--- src/rtl/masked_random_feeder.sv ---
`default_nettype none
// +--------------------------------------------------------------------------+
// | masked_random_feeder: seeded xorshift64 source of fresh mask randomness   |
// | Revision: 1.0                                                             |
// +--------------------------------------------------------------------------+
module masked_random_feeder #(
  parameter int          NUM_RANDOM      = 18,
  parameter int          WARMUP_CYCLES   = 16,
  parameter logic [63:0] ZERO_SEED_SUBST = 64'h9E3779B97F4A7C15
) (
  input  logic                  in_clock,
  input  logic                  in_reset,
  input  logic [63:0]           in_seed,
  input  logic                  in_seed_valid,
  output logic                  out_seed_ready,
  input  logic                  in_enable,
  output logic [NUM_RANDOM-1:0] out_random,
  output logic                  out_valid,
  output logic                  out_busy
);

  if (NUM_RANDOM < 1 || NUM_RANDOM > 64) begin : g_bad_num_random
    $fatal(1, "masked_random_feeder: NUM_RANDOM must be in 1..64");
  end
  if (WARMUP_CYCLES < 0 || WARMUP_CYCLES > 255) begin : g_bad_warmup
    $fatal(1, "masked_random_feeder: WARMUP_CYCLES must be in 0..255");
  end

  localparam logic [7:0] c_warmup = 8'(WARMUP_CYCLES);

  typedef enum logic [1:0] {
    ST_UNSEEDED = 2'd0,
    ST_WARMUP   = 2'd1,
    ST_RUN      = 2'd2
  } state_t;

  state_t      r_fsm;
  logic [63:0] r_x;
  logic [7:0]  r_cnt;
  logic [63:0] w_x_next;
  logic [63:0] w_seed_eff;

  function automatic logic [63:0] xs(input logic [63:0] x);
    logic [63:0] t;
    t = x ^ (x << 13);
    t = t ^ (t >> 7);
    t = t ^ (t << 17);
    return t;
  endfunction

  assign w_x_next   = xs(r_x);
  assign w_seed_eff = (in_seed == 64'd0) ? ZERO_SEED_SUBST : in_seed;

  always_ff @(posedge in_clock or negedge in_reset) begin
    if (!in_reset) begin
      r_fsm <= ST_UNSEEDED;
      r_x   <= 64'd0;
      r_cnt <= 8'd0;
    end else begin
      case (r_fsm)
        ST_UNSEEDED: begin
          if (in_seed_valid) begin
            r_x   <= w_seed_eff;
            r_cnt <= c_warmup;
            r_fsm <= (c_warmup == 8'd0) ? ST_RUN : ST_WARMUP;
          end
        end
        ST_WARMUP: begin
          r_x   <= w_x_next;
          r_cnt <= r_cnt - 8'd1;
          if (r_cnt == 8'd1) begin
            r_fsm <= ST_RUN;
          end
        end
        ST_RUN: begin
          // A reseed takes priority over consuming the current word.
          if (in_seed_valid) begin
            r_x   <= w_seed_eff;
            r_cnt <= c_warmup;
            r_fsm <= (c_warmup == 8'd0) ? ST_RUN : ST_WARMUP;
          end else if (in_enable) begin
            r_x <= w_x_next;
          end
        end
        default: begin
          r_fsm <= ST_UNSEEDED;
          r_x   <= 64'd0;
          r_cnt <= 8'd0;
        end
      endcase
    end
  end

  assign out_valid      = (r_fsm == ST_RUN);
  assign out_busy       = (r_fsm == ST_WARMUP);
  assign out_seed_ready = (r_fsm != ST_WARMUP);
  assign out_random     = out_valid ? r_x[NUM_RANDOM-1:0] : '0;

endmodule
`default_nettype wire

--- config.mk ---
export PLATFORM = ihp-sg13g2
export DESIGN_NAME = masked_random_feeder
export DESIGN_NICKNAME = d
export VERILOG_FILES = /design/src/rtl/masked_random_feeder.sv
export SDC_FILE = /design/constraint.sdc
export NUM_CORES = 1
export LEC_CHECK = 0
export BUFFER_PORTS_ARGS = -buffer_cell sg13g2_buf_1
export CAP_MARGIN = 20
export CORE_ASPECT_RATIO = 0.5
export CORE_MARGIN = 24
export CORE_UTILIZATION = 45
export CTS_CLUSTER_SIZE = 4
export DETAILED_ROUTE_END_ITERATION = 10
export PLACE_DENSITY = 0.65
export REMOVE_ABC_BUFFERS = 1
export SETUP_SLACK_MARGIN = 0.02
export SYNTH_ARGS = -nofsm -noshare
export SYNTH_HDL_FRONTEND = slang
export SYNTH_SLANG_ARGS = --single-unit
export TNS_END_PERCENT = 30
--- constraint.sdc ---
create_clock -name in_clock -period 3.6 [get_ports in_clock]
set_clock_uncertainty 0.2 [all_clocks]
set_input_delay 0.18 -clock in_clock [delete_from_list [all_inputs] [get_ports in_clock]]
set_output_delay 0.18 -clock in_clock [all_outputs]
set_load 0.02 [all_outputs]
# ---- After elaboration in Yosys (flattened, before gate mapping)
# Cells that the tools add are included.
dict set report word_totals {
  register_bits 74
  inputBits 68
  out_inout_bits 21
  word_cells 31
}
dict set report classes {
  addsub 1
  n_eq_ne 8
  muxes 11
  n_bitwise 3
  n_reduce_logical 5
}
# operator n
set ops {}
lappend ops {{two-way mux 64 bit} 4}
lappend ops {{one-hot mux 64 bit (3 select lines)} 1}
lappend ops {{bitwise XOR 64 bit} 2}
lappend ops {{zero test 64 bit} 1}
lappend ops {{bitwise XOR 64 x 57 -> 64 bit} 1}
lappend ops {{two-way mux 18 bit} 1}
lappend ops {{one-hot mux 8 bit (2 select lines)} 1}
lappend ops {{== test 8 x 1 -> 1 bit (second input constant)} 1}
lappend ops {{two-way mux 8 bit} 1}
lappend ops {{subtractor 8 x 1 -> 8 bit (second input constant)} 1}
lappend ops {{!= test 2 x 1 -> 1 bit (second input constant)} 3}
lappend ops {{two-way mux 2 bit} 2}
lappend ops {{one-hot mux 2 bit (2 select lines)} 1}
lappend ops {{AND reduction 2 bit} 2}
lappend ops {{!= test 3 bit (second input constant)} 1}
lappend ops {{== test 2 x 1 -> 1 bit (second input constant)} 1}
lappend ops {{== test 2 bit (second input constant)} 1}
lappend ops {{zero test 2 bit} 1}
lappend ops {{!= test 2 bit (second input constant)} 1}
lappend ops {{OR reduction 2 bit} 1}

# ---- Depth between registers and ports, before layout
# Gate-level depths: netlist (run 1).
dict set report depth {
  ltp_word 6
  ltp_mapped 10
  ltp_nobuf 6
}

# ---- Worst setup path after synthesis (run 1)
# OpenSTA, ideal clock, no wires.
dict set report synth_path {
  kind {reg-to-reg}
  from {register r_fsm[1]}
  to {register r_x[30]}
  setup_time_ns 0.127
  arrival_time_ns 0.972
  required_time_ns 3.273
  path_slack_ns 2.301
  stages_incl_launch_ff 11
  path_buffers 4
  synth_period_minus_slack_ns 1.299
  cell_sequence {dfrbpq_1 > buf_8 > nand2b_1 > buf_4 > inv_4 > a21oi_2 > buf_8 > buf_4 > o21ai_1 > nand2_1 > nand3_1}
}
dict set report synth_via {
  word_cells_on_any_way 7
  cone_classes {4 x eq/ne; 1 x mux; 2 x reduce/logical}
}
# element line_no
set synth_rtl {}
lappend synth_rtl {{start, declared} 37} ;# state_t r_fsm;
lappend synth_rtl {{start signal, assigned} 65} ;# r_fsm <= (c_warmup == 8'd0) ? ST_RUN : ST_WARMUP;
lappend synth_rtl {{start signal, assigned} 80} ;# r_fsm <= (c_warmup == 8'd0) ? ST_RUN : ST_WARMUP;
lappend synth_rtl {{== test 2 x 1 -> 1 bit} n/a}
lappend synth_rtl {{net out_busy} 19} ;# output logic out_busy
lappend synth_rtl {{one-hot mux 64 bit (3 select lines)} 60} ;# case (r_fsm)
lappend synth_rtl {{end signal, assigned} 63} ;# r_x <= w_seed_eff;
lappend synth_rtl {{end signal, assigned} 69} ;# r_x <= w_x_next;
lappend synth_rtl {{end signal, assigned} 78} ;# r_x <= w_seed_eff;
lappend synth_rtl {{end, declared} 38} ;# logic [63:0] r_x;
# The timed path passes the listed nets, and every way through them passes these cells.
# A chain may end at the register's enable or synchronous reset.

# ---- Final worst setup path (run 1)
dict set report layout_path {
  from {input port in_seed[57]}
  to {register r_x[60]}
}
dict set report layout_via {
  elab_chain_len 4
  word_cells_on_any_way 5
  cone_classes {4 x mux; 1 x reduce/logical}
}
# element line_no
set layout_lines {}
lappend layout_lines {{start, declared} 13} ;# input logic [63:0] in_seed,
lappend layout_lines {{zero test 64 bit (*)} 52} ;# assign w_seed_eff = (in_seed == 64'd0) ? ZERO_SEED_SUBST : in_seed;
lappend layout_lines {{two-way mux 64 bit (*)} 52}
lappend layout_lines {{two-way mux 64 bit (on tied branches)} {77, 62}}
lappend layout_lines {{one-hot mux 64 bit (3 select lines) (*)} 60}
lappend layout_lines {{end signal, assigned} 63}
lappend layout_lines {{end signal, assigned} 78}
lappend layout_lines {{end signal, assigned} 82} ;# r_x <= w_x_next;
# Mark *: on every way between the ends. The rest lies on a longest branch, timed or not. The select of a mux whose other input is x is not followed.

==> results of run 1 <==
[through the flow]
step | util (%) | setup WS, ns | hold slack (ns)
after floorplan | - | 1.61 | 0.0704
after global placement | 48.0 | 1.43 | 0.0888
after detailed placement | 48.0 | 1.34 | 0.0867
after CTS | 56.5 | 1.27 | 0.000265
after global routing | 56.5 | 1.07 | 0.0103
final | 56.5 | 1.20 | 0.0214
[registers in the layout, summed over array words and instances (netlist names)]
name / cells
r_x: 64
r_cnt: 8
r_fsm: 2
[routing by layer]
metal | routed length, um | vias to the layer above | share of wire, %
Metal2 | 13600 | 2460 | 52
Metal3 | 11200 | 209 | 42
Metal1 | - | 2625 | -
Metal4 | 1440 | 7 | 5.5
Metal5 | 76 | - | 0.29
[worst max path at each step]
stage / cells after the start / from / endpoint / slack [ns]
after floorplan: 5 / r_fsm[0]$_DFFE_PN0P_ / r_x[13]$_DFFE_PN0P_ / 1.61
after global placement: 9 / in_seed[57] / r_x[60]$_DFFE_PN0P_ / 1.43
after detailed placement: 9 / in_seed[58] / r_x[60]$_DFFE_PN0P_ / 1.34
after CTS: 10 / in_seed[58] / r_x[60]$_DFFE_PN0P_ / 1.27
after global routing: 10 / in_seed[57] / r_x[60]$_DFFE_PN0P_ / 1.07
final: 10 / in_seed[57] / r_x[60]$_DFFE_PN0P_ / 1.20
[final cells by class]
type	instances	area, sq um
Clock buffer	17	749
Clock inverter	6	32.7
Fill cell	1170	9370
Inverter	5	32.7
Multi-Input combinational cell	514	5670
Sequential cell	74	3630
Timing Repair Buffer	205	2070
[critical path, stage by stage]
cell and delay (ns):
sg13g2_dlygate4sd3_1 0.37, sg13g2_buf_1 0.09, sg13g2_nor4_1 0.30, sg13g2_nand4_1 0.31, sg13g2_nor4_2 0.33, sg13g2_buf_1 0.24, sg13g2_buf_1 0.21, sg13g2_buf_1 0.18
sg13g2_o21ai_1 0.12, sg13g2_nand3_1 0.05
[cells in the final DEF, fill, tap and decap left out, types with 24 or more instances in the layout]
master | synthesis | routed
sg13g2_xor2_1 | 29 | 29
sg13g2_nand2_1 | 57 | 57
sg13g2_o21ai_1 | 99 | 99
sg13g2_dfrbpq_1 | 74 | 74
sg13g2_buf_1 | 19 | 140
sg13g2_a22oi_1 | 40 | 40
sg13g2_nand3b_1 | 24 | 24
sg13g2_nand3_1 | 25 | 25
sg13g2_dlygate4sd3_1 | 0 | 64
sg13g2_xnor2_1 | 138 | 138
[timing repair]
item / 4_1_cts / 5_1_grt
endpoints found under the setup margin: 0 / 0
hold endpoints to repair: 64 / 0
hold buffers: 64 / 0
setup buffers: 0 / 0
[cells by family after synthesis]
group | synth area share (%)
and+or+nand+nor | 17.2
buffers and inverters | 7.46
DFF | 36.1
xor gates and xnor gates | 24.1
AOI/OAI and AO/OA | 15.1
==> run_summary.xml, run 1 <==
<?xml version="1.0" encoding="UTF-8"?>
<metrics>
  <group name="place">
    <metric name="placed_area" unit="sq um">10400</metric>
    <metric name="place.detailed.hpwl" unit="um">20100</metric>
    <metric name="place.port_buffers" unit="">88</metric>
    <metric name="gp_routability_congestion" unit="">0.480</metric>
    <metric name="place_inst" unit="">734</metric>
  </group>
  <group name="setup_path">
    <metric name="worst_r2r_endpoint" unit="">r_x[27]$_DFFE_PN0P_</metric>
    <metric name="critical_path_arrival" unit="ns">2.38</metric>
    <metric name="timing.critical_path.required" unit="ns">3.58</metric>
    <metric name="critical_path.startpoint_type" unit="">primary input</metric>
    <metric name="worstPathMaxFanout" unit="">8</metric>
    <metric name="reg2regPathDepth" unit="">9</metric>
    <metric name="regToRegStartpoint" unit="">r_fsm[0]$_DFFE_PN0P_</metric>
    <metric name="endpoint_kind" unit="">flop</metric>
    <metric name="timing.reg2reg.setup_slack" unit="ns">1.68</metric>
    <metric name="criticalPathCategory" unit="">in2reg</metric>
  </group>
  <group name="floorplanning">
    <metric name="die_w" unit="um">259</metric>
    <metric name="well_tap_count" unit="">0</metric>
    <metric name="placementRows" unit="">27</metric>
    <metric name="core-area" unit="sq um">21600</metric>
    <metric name="initial_core_util" unit="%">46.6</metric>
    <metric name="design.portCount" unit="">89</metric>
    <metric name="die_area" unit="sq um">39800</metric>
    <metric name="die_height" unit="um">154</metric>
  </group>
  <group name="finish">
    <metric name="final-instance-count-excl-fill" unit="">821</metric>
    <metric name="antenna_cells_inserted" unit="">0</metric>
    <metric name="layout-drive-gt1-share" unit="%">2.92</metric>
    <metric name="post-route-cell-area" unit="sq um">12200</metric>
    <metric name="area_delta_synth_final" unit="%">21.3</metric>
    <metric name="layout.nets" unit="">885</metric>
  </group>
  <group name="timing">
    <metric name="fanout_violations" unit="">1</metric>
    <metric name="post-route-period-util" unit="%">66.7</metric>
    <metric name="setup_viol_count_final" unit="">0</metric>
    <metric name="timing_hold_violations_final" unit="">0</metric>
    <metric name="fin_setup_tns" unit="ns">0</metric>
    <metric name="slew_headroom" unit="%">84.6</metric>
    <metric name="fmax" unit="MHz">417</metric>
    <metric name="max_slew.worst_pin.slew" unit="ns">0.385</metric>
    <metric name="min_period" unit="ns">2.40</metric>
    <metric name="grt_setup_unrepaired" unit="">false</metric>
    <metric name="finalMaxSlewViolations" unit="">0</metric>
  </group>
  <group name="yosys">
    <metric name="dominantRegCellSynth" unit="">sg13g2_dfrbpq_1</metric>
    <metric name="seq_area_frac_synth" unit="%">36.1</metric>
    <metric name="ys_seq_elements" unit="">74</metric>
    <metric name="synth_top_cells_by_count" unit="">sg13g2_xnor2_1 (138), sg13g2_o21ai_1 (99), sg13g2_dfrbpq_1 (74), sg13g2_nand2_1 (57), sg13g2_a22oi_1 (40)</metric>
    <metric name="yosys_warnings" unit="">1</metric>
    <metric name="synth_cell_types" unit="">27</metric>
    <metric name="post-synth-top-count-cell" unit="">sg13g2_xnor2_1</metric>
    <metric name="postSynthCellCount" unit="">655</metric>
    <metric name="ys_top_cells_by_area" unit="">sg13g2_dfrbpq_1 (36%), sg13g2_xnor2_1 (20%), sg13g2_o21ai_1 (8.9%), sg13g2_a22oi_1 (4.3%), sg13g2_xor2_1 (4.2%)</metric>
    <metric name="synthesis.area_per_instance" unit="sq um">15.3</metric>
    <metric name="synth_area_leader_cell" unit="">sg13g2_dfrbpq_1</metric>
    <metric name="syn-cell-area" unit="sq um">10000</metric>
    <metric name="synth.top_cell.area_share" unit="%">36.1</metric>
  </group>
  <group name="grt">
    <metric name="grt_remaining_overflow" unit="">0</metric>
    <metric name="grt_usage" unit="%">8.78</metric>
    <metric name="grt_use_metal2" unit="%">22.2</metric>
    <metric name="globalRoute.busiestLayer" unit="">Metal2</metric>
    <metric name="metal3_usage" unit="%">13.5</metric>
    <metric name="first_pass_grt_wire_length" unit="um">39600</metric>
    <metric name="initial_antenna_violation_count" unit="">0</metric>
    <metric name="first_global_vias" unit="">5354</metric>
    <metric name="global_routing_usage_on_metal4" unit="%">0.523</metric>
    <metric name="pin_count_of_the_biggest_net_entering_global_routing" unit="">17</metric>
  </group>
  <group name="status">
    <metric name="status" unit="">finished, violations left</metric>
    <metric name="failing_checks" unit="">max-fanout violations</metric>
  </group>
  <group name="detailed_routing">
    <metric name="drt-initial-drc-count" unit="">364</metric>
    <metric name="routed_wire_length_per_instance" unit="um">32.1</metric>
    <metric name="route.detailed.drc" unit="">0</metric>
    <metric name="detail_route.first_pass.iterations" unit="">4</metric>
    <metric name="routed_wirelength" unit="um">26300</metric>
    <metric name="postRouteAntennaNets" unit="">0</metric>
    <metric name="route.vias.total" unit="">5301</metric>
    <metric name="vias_per_cell" unit="">6.46</metric>
  </group>
  <group name="hold_path">
    <metric name="min-delay-path-class" unit="">in2reg</metric>
    <metric name="whs_endpoint" unit="">r_x[36]$_DFFE_PN0P_</metric>
    <metric name="worst_hold_startpoint" unit="">in_seed[36]</metric>
    <metric name="worst_hold_path.num_cells" unit="">3</metric>
  </group>
  <group name="clock_tree">
    <metric name="clock-root-buffer" unit="">sg13g2_buf_8</metric>
    <metric name="cts.reportedPaths.clkPinSlew" unit="ns">0.03</metric>
    <metric name="clock_sinks" unit="">74</metric>
    <metric name="numCtsBuffers" unit="">17</metric>
    <metric name="ctsResizeCount" unit="">0</metric>
    <metric name="cts.htree.levels" unit="">4</metric>
    <metric name="worst_skew_pair.late_latency" unit="ns">0.30</metric>
    <metric name="cts_tree" unit="">done</metric>
    <metric name="deepest_clock_path_buffer_count" unit="">2</metric>
  </group>
  <group name="run">
    <metric name="cap_violations" unit="">0</metric>
  </group>
</metrics>
Power of run 1 is not shown: default switching activity piles up to over one toggle a cycle in this logic, so the estimate is an artifact.
==> run 2: changes to the inputs <==
==> constraint.sdc (replaced) <==
create_clock -name in_clock -period 2.5 [get_ports in_clock]
set_clock_uncertainty 0.2 [all_clocks]
set_input_delay 0.125 -clock in_clock [delete_from_list [all_inputs] [get_ports in_clock]]
set_output_delay 0.125 -clock in_clock [all_outputs]
set_load 0.02 [all_outputs]
==> run 2 against run 1 <==
Against the previous run: the run still ends with max-fanout violations unresolved; via count increased by 1.1%; non-clock buffer count increased by 5; sequential cell count unchanged; register-to-register slack got worse by 1.0 ns; utilization increased by 0.27 points; sequential share of layout area decreased by 0.14 points; final area increased by 0.48%; die area unchanged; hold slack improved by 0.0044 ns; count of clock-buffer cells in the layout unchanged.
==> run_summary.xml, run 2 (synthesized netlist as in run 1, its figures left out) <==
<?xml version="1.0" encoding="UTF-8"?>
<metrics>
  <group name="setup_path">
    <metric name="worst_r2r_endpoint" unit="">r_x[48]$_DFFE_PN0P_</metric>
    <metric name="regToRegStartpoint" unit="">r_fsm[1]$_DFFE_PN0P_</metric>
    <metric name="criticalPathCategory" unit="">in2reg</metric>
    <metric name="critical_path_arrival" unit="ns">2.14</metric>
    <metric name="timing.critical_path.required" unit="ns">2.48</metric>
    <metric name="timing.reg2reg.setup_slack" unit="ns">0.64</metric>
    <metric name="endpoint_kind" unit="">flop</metric>
    <metric name="critical_path.startpoint_type" unit="">primary input</metric>
    <metric name="worstPathMaxFanout" unit="">8</metric>
    <metric name="reg2regPathDepth" unit="">9</metric>
  </group>
  <group name="grt">
    <metric name="pin_count_of_the_biggest_net_entering_global_routing" unit="">17</metric>
    <metric name="first_global_vias" unit="">5400</metric>
    <metric name="grt_usage" unit="%">8.77</metric>
    <metric name="grt_use_metal2" unit="%">21.7</metric>
    <metric name="global_routing_usage_on_metal4" unit="%">0.491</metric>
    <metric name="grt_remaining_overflow" unit="">0</metric>
    <metric name="initial_antenna_violation_count" unit="">0</metric>
    <metric name="metal3_usage" unit="%">13.9</metric>
    <metric name="first_pass_grt_wire_length" unit="um">39400</metric>
    <metric name="globalRoute.busiestLayer" unit="">Metal2</metric>
  </group>
  <group name="place">
    <metric name="place.port_buffers" unit="">88</metric>
    <metric name="place.detailed.hpwl" unit="um">20200</metric>
    <metric name="gp_routability_congestion" unit="">0.472</metric>
  </group>
  <group name="finish">
    <metric name="leading_cell_type_in_the_layout_fill_and_taps_excluded" unit="">sg13g2_buf_1</metric>
    <metric name="area_delta_synth_final" unit="%">21.8</metric>
    <metric name="fill_cells" unit="">1153</metric>
    <metric name="layout-drive-gt1-share" unit="%">3.15</metric>
    <metric name="layout_top_registers" unit="">r_x (64), r_cnt (8), r_fsm (2)</metric>
    <metric name="layout.nets" unit="">890</metric>
    <metric name="largest_register" unit="">r_x</metric>
    <metric name="largest_reg_flops" unit="">64</metric>
    <metric name="commonest_non_fill_non_tap_cells_in_the_layout" unit="">sg13g2_buf_1 (141), sg13g2_xnor2_1 (138), sg13g2_o21ai_1 (99)</metric>
    <metric name="antenna_cells_inserted" unit="">0</metric>
  </group>
  <group name="run">
    <metric name="cap_violations" unit="">0</metric>
  </group>
  <group name="floorplanning">
    <metric name="core-area" unit="sq um">21600</metric>
    <metric name="die_height" unit="um">154</metric>
    <metric name="initial_core_util" unit="%">46.6</metric>
    <metric name="placementRows" unit="">27</metric>
    <metric name="die_area" unit="sq um">39800</metric>
    <metric name="well_tap_count" unit="">0</metric>
    <metric name="die_w" unit="um">259</metric>
    <metric name="design.portCount" unit="">89</metric>
  </group>
  <group name="timing">
    <metric name="fin_setup_tns" unit="ns">0</metric>
    <metric name="fanout_violations" unit="">1</metric>
    <metric name="grt_setup_unrepaired" unit="">false</metric>
    <metric name="finalMaxSlewViolations" unit="">0</metric>
    <metric name="post-route-period-util" unit="%">86.6</metric>
    <metric name="setup_viol_count_final" unit="">0</metric>
    <metric name="slew_headroom" unit="%">82.9</metric>
    <metric name="fmax" unit="MHz">462</metric>
    <metric name="max_slew.worst_pin.slew" unit="ns">0.429</metric>
    <metric name="min_period" unit="ns">2.17</metric>
    <metric name="timing_hold_violations_final" unit="">0</metric>
  </group>
  <group name="hold_path">
    <metric name="whs_endpoint" unit="">r_x[16]$_DFFE_PN0P_</metric>
    <metric name="worst_hold_startpoint" unit="">in_enable</metric>
    <metric name="worst_hold_path.num_cells" unit="">4</metric>
    <metric name="min-delay-path-class" unit="">in2reg</metric>
  </group>
  <group name="detailed_routing">
    <metric name="postRouteAntennaNets" unit="">0</metric>
    <metric name="vias_per_cell" unit="">6.49</metric>
    <metric name="routed_wirelength" unit="um">26500</metric>
    <metric name="routed_wire_length_per_instance" unit="um">32.1</metric>
    <metric name="drt-initial-drc-count" unit="">412</metric>
    <metric name="detail_route.first_pass.iterations" unit="">5</metric>
    <metric name="route.detailed.drc" unit="">0</metric>
    <metric name="route.vias.total" unit="">5361</metric>
  </group>
  <group name="clock_tree">
    <metric name="ctsResizeCount" unit="">0</metric>
    <metric name="numCtsBuffers" unit="">17</metric>
    <metric name="cts.reportedPaths.clkPinSlew" unit="ns">0.03</metric>
    <metric name="clock-root-buffer" unit="">sg13g2_buf_8</metric>
    <metric name="cts_hold_buf" unit="">66</metric>
    <metric name="clock_sinks" unit="">74</metric>
    <metric name="deepest_clock_path_buffer_count" unit="">2</metric>
    <metric name="post-cts-setup-buffer-count" unit="">0</metric>
    <metric name="cts.htree.levels" unit="">4</metric>
    <metric name="cts_tree" unit="">done</metric>
    <metric name="worst_skew_pair.late_latency" unit="ns">0.30</metric>
  </group>
  <group name="status">
    <metric name="status" unit="">finished, violations left</metric>
    <metric name="failing_checks" unit="">max-fanout violations</metric>
  </group>
</metrics>
==> run 2: changes by cell type in the layout (fill, tap and decap cells not counted), sizes merged <==
cell         delta
dlygate4sd3     +2
buf             +3
==> run 2: area by class of cell <==
cell class                      count  area [sq um]  area share, %
Clock inverter                      6          32.7          0.267
Timing Repair Buffer              210          2130           17.4
Inverter                            5          32.7          0.267
Clock buffer                       17           749           6.12
Sequential cell                    74          3630           29.6
Multi-Input combinational cell    514          5670           46.3
==> run 2: through the flow <==
step / worst slack, ns / std cells / instance area [sq um] / utilization [%] / hold slack, ns
6_report: 0.334 / 826 / 12200 / 56.8 / 0.0258
3_3_place_gp: 0.483 / 737 / 10400 / 48.2 / 0.0886
2_1_floorplan: 0.507 / 593 / 9330 / - / 0.0220
4_1_cts: 0.421 / 826 / 12200 / 56.8 / 0.00916
3_5_place_dp: 0.475 / 737 / 10400 / 48.2 / 0.0943
5_1_grt: 0.279 / 826 / 12200 / 56.8 / 0.0175
==> run 2: worst max path at each step <==
stage | end | start | slack (ns)
after floorplan | r_x[13]$_DFFE_PN0P_ | r_fsm[0]$_DFFE_PN0P_ | 0.51
after global placement | r_x[35]$_DFFE_PN0P_ | in_seed[58] | 0.48
after detailed placement | r_x[35]$_DFFE_PN0P_ | in_seed[58] | 0.48
after CTS | r_x[35]$_DFFE_PN0P_ | in_seed[58] | 0.42
after global routing | r_x[35]$_DFFE_PN0P_ | in_seed[55] | 0.28
final | r_x[35]$_DFFE_PN0P_ | in_seed[55] | 0.33
==> run 2: worst max-delay path, stage by stage <==
cell and delay, ns:
sg13g2_dlygate4sd3_1 0.36, sg13g2_buf_1 0.11, sg13g2_nor4_1 0.29, sg13g2_nand4_1 0.28, sg13g2_nor4_2 0.37, sg13g2_buf_1 0.21, sg13g2_buf_1 0.17, sg13g2_o21ai_1 0.14
sg13g2_nand2_1 0.06
==> run 2: per-layer routing <==
layer | up-vias | wire, um | part of all wire [%]
Metal1 | 2629 | - | -
Metal2 | 2495 | 13400 | 50
Metal3 | 237 | 11600 | 44
Metal4 | 0 | 1500 | 5.6
Metal5 | - | 0 | 0
Power of run 2 is left out for the same reason.
==> run 3: changes to the inputs <==
--- a/config.mk
+++ b/config.mk
@@ -5,6 +5,7 @@
 export SDC_FILE = /design/constraint.sdc
 export NUM_CORES = 1
 export LEC_CHECK = 0
+export ABC_AREA = 1
 export BUFFER_PORTS_ARGS = -buffer_cell sg13g2_buf_1
 export CAP_MARGIN = 20
 export CORE_ASPECT_RATIO = 0.5
@@ -12,7 +13,6 @@
 export CORE_UTILIZATION = 45
 export CTS_CLUSTER_SIZE = 4
 export DETAILED_ROUTE_END_ITERATION = 10
-export PLACE_DENSITY = 0.65
 export REMOVE_ABC_BUFFERS = 1
 export SETUP_SLACK_MARGIN = 0.02
 export SYNTH_ARGS = -nofsm -noshare
==> run 3 against run 2 <==
Against the previous run: the run still ends with max-fanout violations unresolved; maximum frequency up 14%; synthesized cell count rose by 46%; first-iteration DRC count decreased by 17%; hold slack improved by 0.022 ns; final area up 16%; wire length up 15%; critical endpoint is now r_x[32]$_DFFE_PN0P_; largest cell class unchanged; highest routed layer is now Metal5.
==> run_summary.xml, run 3 <==
<?xml version="1.0" encoding="UTF-8"?>
<metrics>
  <group name="yosys">
    <metric name="synth_area_leader_cell" unit="">sg13g2_dfrbpq_1</metric>
    <metric name="syn-cell-area" unit="sq um">12300</metric>
    <metric name="post-synth-top-count-cell" unit="">sg13g2_nand2_1</metric>
    <metric name="ys_top_cells_by_area" unit="">sg13g2_dfrbpq_1 (30%), sg13g2_nand2_1 (15%), sg13g2_xnor2_1 (14%), sg13g2_nor2_1 (7.7%), sg13g2_xor2_1 (4.6%)</metric>
    <metric name="yosys_warnings" unit="">1</metric>
    <metric name="synth_cell_types" unit="">27</metric>
    <metric name="postSynthCellCount" unit="">955</metric>
    <metric name="dominantRegCellSynth" unit="">sg13g2_dfrbpq_1</metric>
    <metric name="synthesis.area_per_instance" unit="sq um">12.8</metric>
    <metric name="synth_top_cells_by_count" unit="">sg13g2_nand2_1 (249), sg13g2_nor2_1 (130), sg13g2_xnor2_1 (121), sg13g2_inv_1 (93), sg13g2_dfrbpq_1 (74)</metric>
    <metric name="seq_area_frac_synth" unit="%">29.6</metric>
    <metric name="ys_seq_elements" unit="">74</metric>
    <metric name="synth.top_cell.area_share" unit="%">29.6</metric>
  </group>
  <group name="finish">
    <metric name="largest_reg_flops" unit="">64</metric>
    <metric name="layout-drive-gt1-share" unit="%">6.58</metric>
    <metric name="fill_cells" unit="">1535</metric>
    <metric name="area_delta_synth_final" unit="%">15.9</metric>
    <metric name="antenna_cells_inserted" unit="">0</metric>
    <metric name="final-instance-count-excl-fill" unit="">1139</metric>
    <metric name="post-route-cell-area" unit="sq um">14200</metric>
    <metric name="commonest_non_fill_non_tap_cells_in_the_layout" unit="">sg13g2_nand2_1 (249), sg13g2_buf_1 (144), sg13g2_nor2_1 (130)</metric>
    <metric name="final-seq-area" unit="sq um">3630</metric>
    <metric name="combined_area_of_the_multi_input_logic_cells" unit="sq um">7110</metric>
    <metric name="layout.nets" unit="">1203</metric>
    <metric name="layout_top_registers" unit="">r_x (64), r_cnt (8), r_fsm (2)</metric>
    <metric name="largest_register" unit="">r_x</metric>
    <metric name="leading_cell_type_in_the_layout_fill_and_taps_excluded" unit="">sg13g2_nand2_1</metric>
  </group>
  <group name="detailed_routing">
    <metric name="metal4_wirelength" unit="um">1110</metric>
    <metric name="route.detailed.drc" unit="">0</metric>
    <metric name="vias_per_cell" unit="">5.63</metric>
    <metric name="routed-wl-metal3" unit="um">14300</metric>
    <metric name="routed_wirelength" unit="um">30300</metric>
    <metric name="detail_route.first_pass.iterations" unit="">5</metric>
    <metric name="drt-initial-drc-count" unit="">344</metric>
    <metric name="routed_wire_length_per_instance" unit="um">26.6</metric>
    <metric name="postRouteAntennaNets" unit="">0</metric>
    <metric name="metal2Wirelength" unit="um">14900</metric>
    <metric name="route.vias.total" unit="">6410</metric>
  </group>
  <group name="hold_path">
    <metric name="min-delay-path-class" unit="">in2reg</metric>
  </group>
  <group name="clock_tree">
    <metric name="cts.reportedPaths.clkPinSlew" unit="ns">0.03</metric>
    <metric name="post-cts-setup-buffer-count" unit="">0</metric>
    <metric name="numCtsBuffers" unit="">17</metric>
    <metric name="deepest_clock_path_buffer_count" unit="">2</metric>
    <metric name="clock_sinks" unit="">74</metric>
    <metric name="cts_tree" unit="">done</metric>
    <metric name="clock-root-buffer" unit="">sg13g2_buf_8</metric>
    <metric name="worst_skew_pair.late_latency" unit="ns">0.30</metric>
    <metric name="cts.htree.levels" unit="">4</metric>
  </group>
  <group name="setup_path">
    <metric name="regToRegStartpoint" unit="">r_fsm[1]$_DFFE_PN0P_</metric>
    <metric name="timing.critical_path.required" unit="ns">2.47</metric>
    <metric name="reg2regPathDepth" unit="">8</metric>
    <metric name="criticalPathCategory" unit="">reg2reg</metric>
    <metric name="endpoint_kind" unit="">flop</metric>
    <metric name="worstPathMaxFanout" unit="">8</metric>
    <metric name="critical_path_arrival" unit="ns">1.87</metric>
    <metric name="critical_path.startpoint_type" unit="">flop</metric>
    <metric name="worst_setup_path_startpoint" unit="">r_fsm[1]$_DFFE_PN0P_</metric>
    <metric name="cp-endpoint" unit="">r_x[32]$_DFFE_PN0P_</metric>
    <metric name="worst_r2r_endpoint" unit="">r_x[32]$_DFFE_PN0P_</metric>
    <metric name="timing.reg2reg.setup_slack" unit="ns">0.60</metric>
  </group>
  <group name="place">
    <metric name="gp_routability_congestion" unit="">0.511</metric>
    <metric name="place.detailed.hpwl" unit="um">24300</metric>
    <metric name="place.port_buffers" unit="">88</metric>
    <metric name="placed_area" unit="sq um">12400</metric>
    <metric name="place_inst" unit="">1050</metric>
  </group>
  <group name="floorplanning">
    <metric name="placementRows" unit="">30</metric>
    <metric name="die_area" unit="sq um">46300</metric>
    <metric name="initial_core_util" unit="%">46.3</metric>
    <metric name="design.portCount" unit="">89</metric>
    <metric name="die_w" unit="um">281</metric>
    <metric name="die_height" unit="um">165</metric>
    <metric name="core-area" unit="sq um">26500</metric>
    <metric name="well_tap_count" unit="">0</metric>
  </group>
  <group name="run">
    <metric name="cap_violations" unit="">0</metric>
  </group>
  <group name="timing">
    <metric name="max_slew.worst_pin.slew" unit="ns">0.347</metric>
    <metric name="fin_setup_tns" unit="ns">0</metric>
    <metric name="fanout_violations" unit="">1</metric>
    <metric name="slew_headroom" unit="%">86.2</metric>
    <metric name="setup_viol_count_final" unit="">0</metric>
    <metric name="fmax" unit="MHz">527</metric>
    <metric name="grt_setup_unrepaired" unit="">false</metric>
    <metric name="holdWs" unit="ns">0.0481</metric>
    <metric name="post-route-period-util" unit="%">75.8</metric>
    <metric name="timing_hold_violations_final" unit="">0</metric>
    <metric name="finalMaxSlewViolations" unit="">0</metric>
    <metric name="min_period" unit="ns">1.90</metric>
  </group>
  <group name="grt">
    <metric name="grt_remaining_overflow" unit="">0</metric>
    <metric name="first_global_vias" unit="">6657</metric>
    <metric name="pin_count_of_the_biggest_net_entering_global_routing" unit="">17</metric>
    <metric name="initial_antenna_violation_count" unit="">0</metric>
    <metric name="grt_usage" unit="%">8.71</metric>
    <metric name="first_pass_grt_wire_length" unit="um">45900</metric>
  </group>
  <group name="status">
    <metric name="status" unit="">finished, violations left</metric>
    <metric name="failing_checks" unit="">max-fanout violations</metric>
  </group>
</metrics>
-- run 3: cell types whose count changed after synthesis, moves of 17 or more --
cell / delta
sg13g2_nand3b_1: -21
sg13g2_nand2_1: +192
sg13g2_o21ai_1: -89
sg13g2_nor2_1: +109
sg13g2_nor2b_1: +24
sg13g2_and2_1: -19
sg13g2_inv_1: +89
sg13g2_nor4_1: -17
sg13g2_nand3_1: -22
sg13g2_a21oi_1: +37
sg13g2_xnor2_1: -17
sg13g2_a21oi_2: +31
-- run 3: kinds of logic (layout without fill, tap and decap cells) --
group	Yosys count	after routing	synth area share, %
and+or+nand+nor	450	450	28.2
buffers and inverters	149	333	12.4
DFF	74	74	29.6
xor gates and xnor gates	160	160	18.9
AOI/OAI and AO/OA	122	122	10.9
-- run 3: per-layer routing --
metal / part of all wire [%] / GRT usage, % / vias to the layer above
Metal1: - / - / 3348
Metal2: 49 / 20.3 / 2910
Metal3: 47 / 14.9 / 150
Metal4: 3.7 / 0.306 / 2
Metal5: 0.14 / 0 / -
-- run 3: stage by stage --
stage / setup slack [ns] / util [%]
6_report: 0.604 / 53.7
5_1_grt: 0.394 / 53.7
4_1_cts: 0.554 / 53.7
3_5_place_dp: 0.583 / 46.7
3_3_place_gp: 0.666 / 46.7
2_1_floorplan: -0.283 / -
-- run 3: what timing repair did --
item	in CTS	in global routing
endpoints found under the hold margin	77	0
resized for setup	0	0
hold buffers	66	0
-- run 3: layout make-up --
cell class | count | share of cell area, %
inverters | 95 | 3.69
clock inverters | 6 | 0.230
repair buffers | 215 | 15.3
clock buffers | 17 | 5.27
flip-flops and latches | 74 | 25.5
multi-input cells | 732 | 50.0
-- run 3: worst max-delay path: stages, from the launching register on --
cell and delay (ns):
sg13g2_dfrbpq_1 0.22, sg13g2_inv_1 0.07, sg13g2_o21ai_1 0.30, sg13g2_buf_1 0.23, sg13g2_buf_1 0.20, sg13g2_buf_1 0.19
sg13g2_buf_1 0.17, sg13g2_nor2b_1 0.12, sg13g2_a21oi_1 0.06
-- run 3: how the worst min path moves through the flow --
stage	start	endpoint	slack (ns)	cells past startpoint
2_1_floorplan	in_reset	r_cnt[0]$_DFFE_PN0P_	0.02	0
3_3_place_gp	r_cnt[6]$_DFFE_PN0P_	r_cnt[6]$_DFFE_PN0P_	0.08	2
3_5_place_dp	r_cnt[6]$_DFFE_PN0P_	r_cnt[6]$_DFFE_PN0P_	0.09	2
4_1_cts	in_enable	r_x[36]$_DFFE_PN0P_	0.04	5
5_1_grt	in_enable	r_x[36]$_DFFE_PN0P_	0.08	5
6_report	in_enable	r_x[36]$_DFFE_PN0P_	0.05	5
Power of run 3 is left out for the same reason.
